**config.mk**
```make
export PLATFORM = ihp-sg13g2
export DESIGN_NAME = data_memory_pipe
export DESIGN_NICKNAME = d
export VERILOG_FILES = /design/src/rtl/data_memory_pipe.sv
export SDC_FILE = /design/constraint.sdc
export NUM_CORES = 1
export LEC_CHECK = 0
export BUFFER_PORTS_ARGS = -buffer_cell sg13g2_buf_2
export CELL_PAD_IN_SITES_DETAIL_PLACEMENT = 0
export CELL_PAD_IN_SITES_GLOBAL_PLACEMENT = 1
export CORE_ASPECT_RATIO = 1.25
export CORE_MARGIN = 18
export CORE_UTILIZATION = 49
export CTS_CLUSTER_SIZE = 8
export DETAILED_ROUTE_END_ITERATION = 8
export PLACE_DENSITY_LB_ADDON = 0.1
export SETUP_SLACK_MARGIN = 0.15
export SLEW_MARGIN = 10
export SYNTH_ARGS = -nofsm -noshare
export SYNTH_HDL_FRONTEND = slang
export SYNTH_SLANG_ARGS = --single-unit
```
**constraint.sdc**
```tcl
create_clock -name clk -period 1.2 [get_ports clk]
set_input_delay 0.12 -clock clk [delete_from_list [all_inputs] [get_ports clk]]
set_output_delay 0.12 -clock clk [all_outputs]
set_load 0.03 [all_outputs]
```
**src/rtl/data_memory_pipe.sv**
```systemverilog
// Pipelined data memory with per-byte write mask, valid/ready request and response ports.
// Optional rd/wr/err statistics counters are built when DATA_MEMORY_PIPE_STATS_EN is defined.
module data_memory_pipe #(
  parameter int DATA_WIDTH    = 16,
  parameter int ADDR_WIDTH    = 16,
  parameter int DEPTH         = 8,
  parameter int READ_LATENCY  = 2,
  parameter int INIT_IDENTITY = 1
) (
  input  logic                    clk,
  input  logic                    rst,
  input  logic                    req_valid,
  output logic                    req_ready,
  input  logic                    req_write,
  input  logic [ADDR_WIDTH-1:0]   req_addr,
  input  logic [DATA_WIDTH-1:0]   req_wdata,
  input  logic [DATA_WIDTH/8-1:0] req_be,
  output logic                    rsp_valid,
  input  logic                    rsp_ready,
  output logic [DATA_WIDTH-1:0]   rsp_rdata,
  output logic                    rsp_err,
  output logic                    rsp_write
`ifdef DATA_MEMORY_PIPE_STATS_EN
  ,
  output logic [15:0]             rd_count,
  output logic [15:0]             wr_count,
  output logic [15:0]             err_count
`endif
);

  localparam int IDX_W = $clog2(DEPTH);
  localparam int NB    = DATA_WIDTH / 8;

  typedef logic [DEPTH-1:0][DATA_WIDTH-1:0] mem_t;

  function automatic mem_t f_mem_init();
    mem_t m;
    for (int i = 0; i < DEPTH; i++) begin
      m[i] = (INIT_IDENTITY != 0) ? DATA_WIDTH'(i) : '0;
    end
    return m;
  endfunction

  // Power-up contents only; rst deliberately never touches the array.
  mem_t r_mem = f_mem_init();

  logic                  w_stall;
  logic                  w_accept;
  logic                  w_oor;
  logic [IDX_W-1:0]      w_idx;
  logic [DATA_WIDTH-1:0] w_rd_word;
  logic [DATA_WIDTH-1:0] w_s1_data;

  logic                  r_vld  [READ_LATENCY];
  logic                  r_wr   [READ_LATENCY];
  logic                  r_err  [READ_LATENCY];
  logic [DATA_WIDTH-1:0] r_data [READ_LATENCY];

  assign w_stall   = r_vld[READ_LATENCY-1] && !rsp_ready;
  assign req_ready = !w_stall;
  // Requests presented while rst is high are dropped so they cannot modify the array.
  assign w_accept  = req_valid && req_ready && !rst;
  assign w_oor     = |(req_addr >> IDX_W);
  assign w_idx     = req_addr[IDX_W-1:0];
  assign w_rd_word = r_mem[w_idx];
  assign w_s1_data = (w_accept && !req_write && !w_oor) ? w_rd_word : '0;

  always_ff @(posedge clk) begin
    if (w_accept && req_write && !w_oor) begin
      for (int b = 0; b < NB; b++) begin
        if (req_be[b]) begin
          r_mem[w_idx][8*b +: 8] <= req_wdata[8*b +: 8];
        end
      end
    end
  end

  // Stage 1 captures the request; bubbles carry zeroed fields so idle outputs read 0.
  always_ff @(posedge clk or posedge rst) begin
    if (rst) begin
      r_vld[0]  <= 1'b0;
      r_wr[0]   <= 1'b0;
      r_err[0]  <= 1'b0;
      r_data[0] <= '0;
    end else if (!w_stall) begin
      r_vld[0]  <= w_accept;
      r_wr[0]   <= w_accept && req_write;
      r_err[0]  <= w_accept && w_oor;
      r_data[0] <= w_s1_data;
    end
  end

  generate
    for (genvar gi = 1; gi < READ_LATENCY; gi++) begin : g_stage
      always_ff @(posedge clk or posedge rst) begin
        if (rst) begin
          r_vld[gi]  <= 1'b0;
          r_wr[gi]   <= 1'b0;
          r_err[gi]  <= 1'b0;
          r_data[gi] <= '0;
        end else if (!w_stall) begin
          r_vld[gi]  <= r_vld[gi-1];
          r_wr[gi]   <= r_wr[gi-1];
          r_err[gi]  <= r_err[gi-1];
          r_data[gi] <= r_data[gi-1];
        end
      end
    end
  endgenerate

  assign rsp_valid = r_vld[READ_LATENCY-1];
  assign rsp_write = r_wr[READ_LATENCY-1];
  assign rsp_err   = r_err[READ_LATENCY-1];
  assign rsp_rdata = r_data[READ_LATENCY-1];

`ifdef DATA_MEMORY_PIPE_STATS_EN
  logic [15:0] r_rd_cnt;
  logic [15:0] r_wr_cnt;
  logic [15:0] r_err_cnt;

  always_ff @(posedge clk or posedge rst) begin
    if (rst) begin
      r_rd_cnt  <= '0;
      r_wr_cnt  <= '0;
      r_err_cnt <= '0;
    end else if (w_accept) begin
      if (w_oor) begin
        if (r_err_cnt != 16'hFFFF) r_err_cnt <= r_err_cnt + 16'd1;
      end else if (req_write) begin
        if (r_wr_cnt != 16'hFFFF) r_wr_cnt <= r_wr_cnt + 16'd1;
      end else begin
        if (r_rd_cnt != 16'hFFFF) r_rd_cnt <= r_rd_cnt + 16'd1;
      end
    end
  end

  assign rd_count  = r_rd_cnt;
  assign wr_count  = r_wr_cnt;
  assign err_count = r_err_cnt;
`endif

endmodule

```
* Yosys cells after proc, flatten, opt, wreduce, memory -nomap -nowiden
Cells that the tools add are included.
** Cells by class
- Muxes and demuxes :: 12
- $lt $le $gt $ge :: 2
- Reductions and logical operators :: 15
** Operators by type and width (number)
- two-way mux 128 bit :: 3
- bitwise mux 128 bit :: 2
- demux 16 bit (select 3 bit) :: 2
- binary-select mux 16 bit (select 3 bit) :: 1
- two-way mux 16 bit :: 3
- OR reduction 13 bit :: 1
- logical AND 1 bit :: 9
- two-way mux 8 bit :: 1
- zero test 1 bit :: 5
- < comparator 3 x 4 -> 1 bit (second input constant) :: 1
- greater-or-equal comparator 3 x 1 -> 1 bit (second input constant) :: 1
** Word-level totals
- Input bits :: 39
- Bits in registers :: 166

* Logic depth before layout (Yosys ltp)
Gate-level depths: netlist (run 1).
- Depth in word-level cells :: 10
- Gate-level depth with buffers :: 7

* Worst setup path after synthesis (run 1)
OpenSTA, ideal clock, no wires.
- Kind :: register -> register
- Start point :: register r_vld, in the netlist rsp_valid
- End point :: register r_mem[120] (netlist name)
- Path buffers :: 2
- Stages on the path, launching flop included :: 8
- Path slack :: -67 ps
- Data arrival time :: 1145 ps
- Data required time :: 1078 ps
- Cells stage by stage :: dfrbpq_1 > nor2b_2 > inv_2 > and3_2 > buf_2 > and4_1 > buf_8 > mux2_1
** On the way
- Longest elaborated chain between the ends :: 6
** Ends and longest elaborated chain
- start: declaration :: line 54 : logic r_vld [READ_LATENCY];
- start signal: indexed assignment :: line 102 : r_vld[gi] <= r_vld[gi-1];
- logical AND 1 bit :: line 59 : assign w_stall = r_vld[READ_LATENCY-1] && !rsp_ready;
- zero test 1 bit
- net req_ready :: line 13 : output logic req_ready,
- logical AND 1 bit (2 in a row) :: line 62 : assign w_accept = req_valid && req_ready && !rst;
- logical AND 1 bit (2 in a row) :: line 69 : if (w_accept && req_write && !w_oor) begin
- end signal: indexed assignment :: line 72 : r_mem[w_idx][8*b +: 8] <= req_wdata[8*b +: 8];
- end: declaration :: line 45 : mem_t r_mem = f_mem_init();
The timed path passes the listed nets, and every way through them passes these cells.
A chain may end at the register's enable or synchronous reset.

* Worst setup path in the final report (run 1)
- Start point :: register r_vld, in the netlist rsp_valid
- End point :: register r_mem[12] (netlist name)
** On the way
- Longest elaborated chain between the ends :: 6
** Ends and longest elaborated chain (line)
- logical AND 1 bit :: 59
- zero test 1 bit
- logical AND 1 bit (2 in a row) :: 62
- logical AND 1 bit (2 in a row) :: 69
Every way passes these cells.

==> impl_metrics.json, run 1 <==
{
  "status": "finished, violations left",
  "failed_checks": "max-fanout violations",
  "layout_commonest_cell": "mux2_1",
  "grt_first_pass_wirelength_um": 42800,
  "path_common_cell": "buf_2",
  "slew_headroom_pct": 89.5,
  "crit_type": "register to register",
  "grt_pass1_vias": 5951,
  "cts_buffer_depth": 3,
  "via_per_inst": 5.93,
  "yosys.area.top_type_share_pct": 56.4,
  "cts_made_buffers": 49,
  "remaining_drc_errors": 0,
  "setup_viol_count_final": 0,
  "antenna_found_initial": 0,
  "vdd_ir_drop_max_v": 0.0139,
  "grt_max_degree": 17,
  "max_freq_mhz": 892,
  "setup_tns_ns": 0,
  "worstHoldStart": "req_wdata[1]",
  "synth-seq-area-share_pct": 56.4,
  "numPortBuffers": 58,
  "firstDrtPassIters": 5,
  "ff2ff_path_depth": 8,
  "yosysWarnings": 1,
  "finalMaxSlewViolations": 0,
  "avgRoutedWirePerCell_um": 30.3,
  "pre_cts_ws_ns": -0.204,
  "worstPathArrival_ns": 1.38,
  "gp_congestion": 0.501,
  "hold_class": "primary input to register",
  "power_density_nw_per_um2": 762,
  "min_period_ns": 1.12,
  "worstPathMaxFanout": 5,
  "fp.coreArea_um2": 28900,
  "syn_avg_cell_area_um2": 22.7,
  "cts_sinks": 166,
  "n_tap_cell": 0,
  "cp_cell_sequence": "nor2b_2 -> inv_4 -> and3_2 -> buf_2 -> nand4_1 -> buf_2 -> buf_2 -> mux2_1",
  "grt_use_metal2_pct": 21.7,
  "grt_util_metal4_pct": 0.0522,
  "min_to": "r_mem[17]",
  "cp_slowest_cell": "dfrbpq_2",
  "drv_cap": 0,
  "critical_path.endpoint_type": "register",
  "routed_wl_um": 28100,
  "timing.rr.start": "rsp_valid",
  "clock-root-buffer": "buf_8",
  "io_pins": 59,
  "path_buf_inv": 4,
  "nFillCells": 1376,
  "synthCells": 636,
  "grt.overflow.total": 0,
  "synth_top_cell_by_area": "dfrbpq_1",
  "r2r_setup_slack_ns": 0.08,
  "die_h_um": 228,
  "start_kind": "register",
  "finClkSkew_ns": 0.0127,
  "rsz0062_at_grt": "yes",
  "final_cell_mix": "mux2_1 (169), dfrbpq_1 (165), tiehi (128)",
  "hpwl_um": 20800,
  "diodes": 0,
  "drv_fanout": 1,
  "placementRows": 50,
  "cts_tree": "done",
  "cts-htree-levels": 5,
  "synth.distinct_cells": 34,
  "final_net_count": 963,
  "start_util_pct": 49.8,
  "worst_slack_ns": 0.0785,
  "r2r_end": "r_mem[12]",
  "ant_nets": 0,
  "max_stage_delay_ns": 0.18,
  "area_growth_pct": 26.2,
  "synth-seq-cells": 166,
  "netlist_area_um2": 14400,
  "die_w_um": 189,
  "path_clk_slew_ns": 0.03,
  "crit_required_ns": 1.46,
  "grt_usage_pct": 8.85,
  "p_total_uw": 13900,
  "drive_gt1_share_pct": 19.4,
  "vias": 5505,
  "holdPathStages": 2,
  "report.final.hold_viol_count": 0,
  "grt_busiest_layer": "Metal2",
  "critPathTopFamily": "buffers and inverters",
  "power.leakage_uw": 0.808,
  "min_period_over_period_pct": 93.5,
  "yosys-top-cells-area": "dfrbpq_1 (56%), mux2_1 (21%), a22oi_1 (2.6%)",
  "first_iter_violations": 178,
  "clk_latency_ns": 0.38,
  "tightest_slew_ns": 0.264,
  "die-area_um2": 43200,
  "globalRoutemetal3Util_pct": 14.5
}
-- cells by family (layout without fill, tap and decap cells) --
kind of cell / count (synthesis) / in the layout / share of synthesized area [%]
flops: 166 / 166 / 56.4
simple gates: 128 / 128 / 9.24
buf+inv: 90 / 256 / 6.14
mux: 171 / 171 / 21.8
other cells: 1 / 128 / 0.0503
compound gates: 80 / 80 / 6.38
-- worst max-delay path by stage --
stage / end / slack (ns) / cells past startpoint / startpoint
after global placement: r_mem[13] / -0.22 / 7 / req_addr[11]
final: r_mem[12] / 0.08 / 8 / rsp_valid
after CTS: r_mem[13] / 0.06 / 8 / rsp_valid
after detailed placement: r_mem[13] / -0.20 / 7 / req_addr[6]
after global routing: r_mem[13] / -0.007 / 8 / rsp_valid
after floorplan: r_mem[120] / 0.05 / 7 / rsp_valid
-- metal layers --
metal / vias to the layer above / wire length, um
Metal1: 2884 / -
Metal2: 2541 / 14800
Metal3: 78 / 12900
Metal4: 2 / 413
Metal5: - / 10
-- where the power goes --
group,switching [uW],total [uW],internal (uW)
Clock,1810,5790,3980
Combinational,322,557,235
Sequential,4.81,7520,7520
Total,2140,13900,11700
-- sequential cells by signal (all words and copies together), names as in the netlist --
signal	flops
rsp_rdata	16
r_vld	1
r_data	16
r_wr	1
rsp_valid	1
r_mem	128
rsp_write	1
rsp_err	1
r_err	1
-- layout make-up --
cell class | count | area, um^2 | share of cell area, %
flip-flops and latches | 166 | 8130 | 44.7
clock inverters | 6 | 32.7 | 0.179
tie cells | 128 | 929 | 5.10
inverters | 11 | 67.1 | 0.369
repair buffers | 189 | 2130 | 11.7
clock buffers | 50 | 1510 | 8.30
multi-input cells | 379 | 5400 | 29.7
-- cell usage after synthesis --
library cell    n
mux2_1        169
dfrbpq_1      166
buf_1          44
a22oi_1        34
nand2_1        28
nand3_1        21
a221oi_1       18
buf_2          16
nand2b_1       12
o21ai_1        11
a21o_1         10
and2_1         10
buf_4          10
buf_8           9
inv_1           9
nor4_2          9
nor2_1          8
nor2b_1         8
a21oi_1         7
and4_1          7
nand3b_1        5
nand4_1         5
and3_1          3
nor2b_2         3
or4_1           3
inv_2           2
mux4_1          2
and3_2          1
nand2_2         1
nor3_2          1
or2_1           1
or2_2           1
or3_1           1
tiehi           1
-- timing repair --
action	CTS	global route
setup buffers	4	2
pin swaps	6	2
gates resized for setup	16	14
hold buffers	13	1
hold endpoints to repair	53	3
setup endpoints to repair	147	156
-- metrics by stage --
step                hold slack, ns  utilization, %  instances  area [um^2]
finish                      0.0228            62.9        929        18200
global route              0.000273            62.9        929        18200
CTS                       0.000792            62.4        926        18100
detailed placement           0.277            56.0        853        16200
global placement             0.274            56.0        853        16200
floorplan                    0.231               -        763        15400
Power figures use the tool's default switching activity.
==> run 2, diff against run 1 <==
Settings changed: CORE_UTILIZATION 49 to 51, HOLD_SLACK_MARGIN from default to 0.08.
==> run 2 against run 1 <==
Against the previous run:
- the flow still finishes with violations (max-fanout violations)
- final area down 0.28%
- global-route usage rose by 0.35 points
- clock power about the same
- maximum frequency shrank 2.6%
- critical path depth stayed put
- worst hold slack better by 0.074 ns
- critical endpoint is now r_data[28]
- largest power group unchanged
==> impl_metrics.json, run 2 (synthesized netlist as in run 1, its figures left out) <==
{
  "crit_required_ns": 1.44,
  "grt_pass1_vias": 5951,
  "finalMaxSlewViolations": 0,
  "worstPathMaxFanout": 6,
  "r2r_setup_slack_ns": 0.05,
  "grt_usage_pct": 9.20,
  "diodes": 0,
  "power.leakage_uw": 0.734,
  "hold_class": "primary input to async pin",
  "vdd_ir_drop_max_v": 0.00929,
  "placementRows": 49,
  "ant_nets": 0,
  "min_period_ns": 1.15,
  "numPortBuffers": 58,
  "gp_congestion": 0.466,
  "final_net_count": 954,
  "finClkSkew_ns": 0.00558,
  "min_period_over_period_pct": 96.0,
  "slew_headroom_pct": 91.3,
  "status": "finished, violations left",
  "setup_viol_count_final": 0,
  "remaining_drc_errors": 0,
  "drv_fanout": 1,
  "crit_type": "register to register",
  "report.final.hold_viol_count": 0,
  "firstDrtPassIters": 4,
  "clk_latency_ns": 0.37,
  "cts_tree": "done",
  "cp_cell_sequence": "nor2b_2 -> inv_4 -> and3_2 -> buf_2 -> nand4_1 -> buf_2 -> buf_8 -> a22oi_1",
  "io_pins": 59,
  "failed_checks": "max-fanout violations",
  "drive_gt1_share_pct": 19.3,
  "start_kind": "register",
  "critical_path.endpoint_type": "register",
  "n_tap_cell": 0,
  "path_buf_inv": 4,
  "final_util_pct": 65.4,
  "cp_slowest_cell": "dfrbpq_2",
  "seq_power_share_pct": 54.2,
  "path_clk_slew_ns": 0.03,
  "start_util_pct": 52.0,
  "max_stage_delay_ns": 0.18,
  "vias": 5502,
  "grt.overflow.total": 0,
  "die_h_um": 224,
  "avgRoutedWirePerCell_um": 30.8,
  "cts_sinks": 166,
  "fp.coreArea_um2": 27700,
  "p_sw_share_pct": 15.4,
  "area_growth_pct": 25.9,
  "layout_commonest_cell": "mux2_1",
  "final_cell_mix": "mux2_1 (169), dfrbpq_1 (165), tiehi (128)",
  "first_iter_violations": 267,
  "regMostFlops": "r_mem",
  "die_w_um": 186,
  "antenna_found_initial": 0,
  "grt_max_degree": 17,
  "cts_buffer_depth": 3,
  "cts-htree-levels": 5,
  "worst_slack_ns": 0.0483,
  "power_density_nw_per_um2": 764,
  "max_freq_mhz": 868,
  "power.internal_uw": 11700,
  "timing.rr.start": "rsp_valid",
  "worstPathArrival_ns": 1.39,
  "clock-root-buffer": "buf_8",
  "critPathTopFamily": "simple AND/OR/NAND/NOR gates",
  "clkPwrFrac_pct": 41.7,
  "cp.depth": 8,
  "routed_wl_um": 28300,
  "dp_cells": 837,
  "drv_cap": 0,
  "via_per_inst": 5.98,
  "hpwl_um": 21200,
  "largest_reg_flops": 128,
  "pre_cts_ws_ns": -0.125,
  "final_cells": 920,
  "rsz0062_at_grt": "yes",
  "p_sw_uw": 2140,
  "grt_first_pass_wirelength_um": 43200,
  "cts_made_buffers": 49,
  "pwr-share-comb_pct": 4.0,
  "path_common_cell": "buf_2",
  "r2r_end": "r_data[28]",
  "tightest_slew_ns": 0.218,
  "die-area_um2": 41800,
  "ff2ff_path_depth": 8
}
[run 2: cell count changes in the layout (fill, tap and decap cells not counted)]
cell | previous run | this run
buf_1 | 65 | 52
buf_2 | 76 | 78
buf_4 | 9 | 7
buf_8 | 59 | 58
dlygate4sd3_1 | 14 | 19
nand2_1 | 27 | 28
nand2_2 | 2 | 1
[run 2: worst max path at each step]
| stage | end | startpoint | slack (ns) |
|---|---|---|---|
| floorplan | r_mem[120] | rsp_valid | 0.05 |
| global placement | r_mem[55] | req_addr[11] | -0.11 |
| detailed placement | r_mem[7] | req_addr[11] | -0.13 |
| CTS | r_mem[27] | rsp_valid | 0.06 |
| global route | r_data[31] | rsp_valid | -0.01 |
| finish | r_data[28] | rsp_valid | 0.05 |
[run 2: power groups by stage]
stage,sequential (uW),combinational (uW),clock [uW]
after floorplan,7600,287,0
after global placement,7590,484,0
after detailed placement,7590,490,0
after CTS,7520,537,5840
after global routing,7520,609,6110
final,7520,557,5790
[run 2: final cells by class]
cell class,count,area (um^2)
timing repair buffer,180,2080
tie,128,929
sequential,166,8130
clock buffer,50,1510
clock inverter,6,32.7
fill,1287,9590
inverter,11,67.1
multi-input combinational,379,5400
[run 2: routing by layer]
| layer | track usage (%) | wire, um |
|---|---|---|
| Metal2 | 22.0 | 15100 |
| Metal3 | 15.3 | 12800 |
| Metal4 | 0.0207 | 428 |
| Metal5 | 0 | 0 |
[run 2: timing repair]
item,4_1_cts,5_1_grt
hold buffers,18,1
hold endpoints to repair,133,8
setup buffers,6,2
pin swaps,4,1
gates resized for setup,16,8
endpoints found under the setup margin,147,152
[run 2: stage by stage]
step                      hold WS [ns]  total power [uW]  instance area [um^2]  setup TNS [ns]
after floorplan                  0.231              7880                 15400               0
after global placement           0.276              8070                 16100           -6.01
after detailed placement         0.282              8080                 16100           -7.39
after CTS                      0.00134             13900                 18100               0
after global routing            0.0822             14200                 18100         -0.0936
final                           0.0965             13900                 18100               0
==> run 3, diff against run 2 <==
Settings changed: GPL_TIMING_DRIVEN from default to 0.
==> run 3 against run 2 <==
Against the previous run:
- the run ends with max-fanout violations, negative setup slack unresolved
- power up 0.55%
- non-clock buffer count up 3
- sequential power about the same
- via count up 3.0%
- critical path type unchanged
- cell count up 0.33%
- critical path depth up 1
- count of clock-buffer cells in the layout unchanged
- first-iteration DRC count up 10%
==> impl_metrics.json, run 3 (synthesized netlist as in run 1, its figures left out) <==
{
  "worst_slack_ns": -0.0150,
  "drv_cap": 0,
  "first_iter_violations": 295,
  "rsz0062_at_grt": "yes",
  "clock-root-buffer": "buf_8",
  "power_density_nw_per_um2": 762,
  "firstDrtPassIters": 4,
  "hold_class": "primary input to register",
  "r2r_setup_slack_ns": -0.02,
  "die_w_um": 186,
  "gp_congestion": 0.466,
  "grt_usage_pct": 10.3,
  "path_clk_slew_ns": 0.03,
  "io_pins": 59,
  "setup_tns_ns": -0.128,
  "worstPathArrival_ns": 1.46,
  "finClkSkew_ns": 0.00925,
  "placementRows": 49,
  "power.leakage_uw": 0.732,
  "final_net_count": 957,
  "worstPathMaxFanout": 8,
  "drive_gt1_share_pct": 18.2,
  "cts_sinks": 166,
  "largest_reg_flops": 128,
  "p_total_uw": 13900,
  "cts_made_buffers": 49,
  "cts_tree": "done",
  "die-area_um2": 41800,
  "grt_pass1_vias": 6121,
  "crit_required_ns": 1.45,
  "drv_fanout": 1,
  "cts-htree-levels": 5,
  "n_tap_cell": 0,
  "antenna_found_initial": 0,
  "tightest_slew_ns": 0.362,
  "avgRoutedWirePerCell_um": 34.5,
  "numPortBuffers": 40,
  "critical_path.endpoint_type": "register",
  "dp_cells": 835,
  "ff2ff_path_depth": 9,
  "grt.overflow.total": 0,
  "nFillCells": 1274,
  "via_per_inst": 6.14,
  "min_period_ns": 1.22,
  "max_freq_mhz": 823,
  "slew_headroom_pct": 85.6,
  "die_h_um": 224,
  "grt_max_degree": 17,
  "remaining_drc_errors": 0,
  "start_kind": "register",
  "regMostFlops": "r_mem",
  "report.final.hold_viol_count": 0,
  "ant_nets": 0,
  "r2r_end": "r_mem[83]",
  "area_growth_pct": 26.9,
  "status": "finished, violations left",
  "start_util_pct": 52.0,
  "finalMaxSlewViolations": 0,
  "holdPathStages": 6,
  "hpwl_um": 23300,
  "min_to": "r_err[1]",
  "timing.rr.start": "rsp_valid",
  "vias": 5666,
  "layout_commonest_cell": "mux2_1",
  "diodes": 0,
  "clk_latency_ns": 0.38,
  "routed_wl_um": 31800,
  "fp.coreArea_um2": 27700,
  "cts_buffer_depth": 3,
  "vdd_ir_drop_max_v": 0.0239,
  "setup_viol_count_final": 14,
  "hold_slack_ns": 0.146,
  "final_cell_mix": "mux2_1 (169), dfrbpq_1 (165), tiehi (128)",
  "final_cells": 923,
  "min_period_over_period_pct": 101,
  "crit_type": "register to register",
  "worstHoldStart": "rsp_ready",
  "grt_first_pass_wirelength_um": 47200,
  "failed_checks": "max-fanout violations, negative setup slack"
}
run 3: changes by cell type in the layout (fill, tap and decap cells not counted):
cell / delta
buf_1: +13
buf_16: +3
buf_4: +6
buf_2: -19
run 3: worst max path at each step:
| stage | depth (start not counted) | endpoint | slack (ns) | from |
|---|---|---|---|---|
| 4_1_cts | 8 | r_mem[47] | 0.01 | rsp_valid |
| 2_1_floorplan | 7 | r_mem[120] | 0.05 | rsp_valid |
| 3_5_place_dp | 10 | r_data[26] | -0.72 | req_addr[2] |
| 6_report | 9 | r_mem[83] | -0.02 | rsp_valid |
| 5_1_grt | 9 | r_mem[82] | -0.11 | rsp_valid |
| 3_3_place_gp | 2 | r_data[28] | -0.24 | rst |
run 3: routing by layer:
layer	wire, um	vias to the layer above	part of all wire (%)	GRT usage [%]
Metal4	1280	0	4.0	0.725
Metal3	14300	131	45	16.8
Metal1	-	2872	-	-
Metal2	16300	2663	51	24.3
Metal5	0	-	0	0
run 3: worst max-delay path: stages (launching register included):
cell	delay (ns)
dfrbpq_2	0.18
nor2b_2	0.10
inv_4	0.04
and3_2	0.15
buf_8	0.09
buf_16	0.07
buf_1	0.07
nand3_1	0.11
buf_8	0.13
mux2_1	0.14
run 3: through the flow:
step / worst slack [ns] / util (%) / area [um^2]
6_report: -0.0150 / 66.0 / 18300
5_1_grt: -0.113 / 66.0 / 18300
4_1_cts: 0.0137 / 65.7 / 18200
3_5_place_dp: -0.724 / 57.6 / 16000
3_3_place_gp: -0.238 / 56.7 / 15700
2_1_floorplan: 0.0518 / - / 15400
run 3: layout make-up:
class,count,area (um^2),area share [%]
buffer,79,956,5.23
clock buffer,50,1510,8.26
clock inverter,6,32.7,0.179
inverter,11,67.1,0.367
multi-input combinational,379,5400,29.5
sequential,166,8130,44.5
tie,128,929,5.08
timing repair buffer,104,1270,6.93
run 3: what timing repair did:
action                                 4_1_cts  5_1_grt
setup endpoints to repair                  162      158
endpoints found under the hold margin      131        0
pin swaps                                    4        1
hold buffers                                19        0
setup buffers                               11        2
resized for setup                           54        8
run 3: power breakdown:
group	switching, uW	internal [uW]
clock	1830	3980
sequential	5.66	7520
combinational	365	250
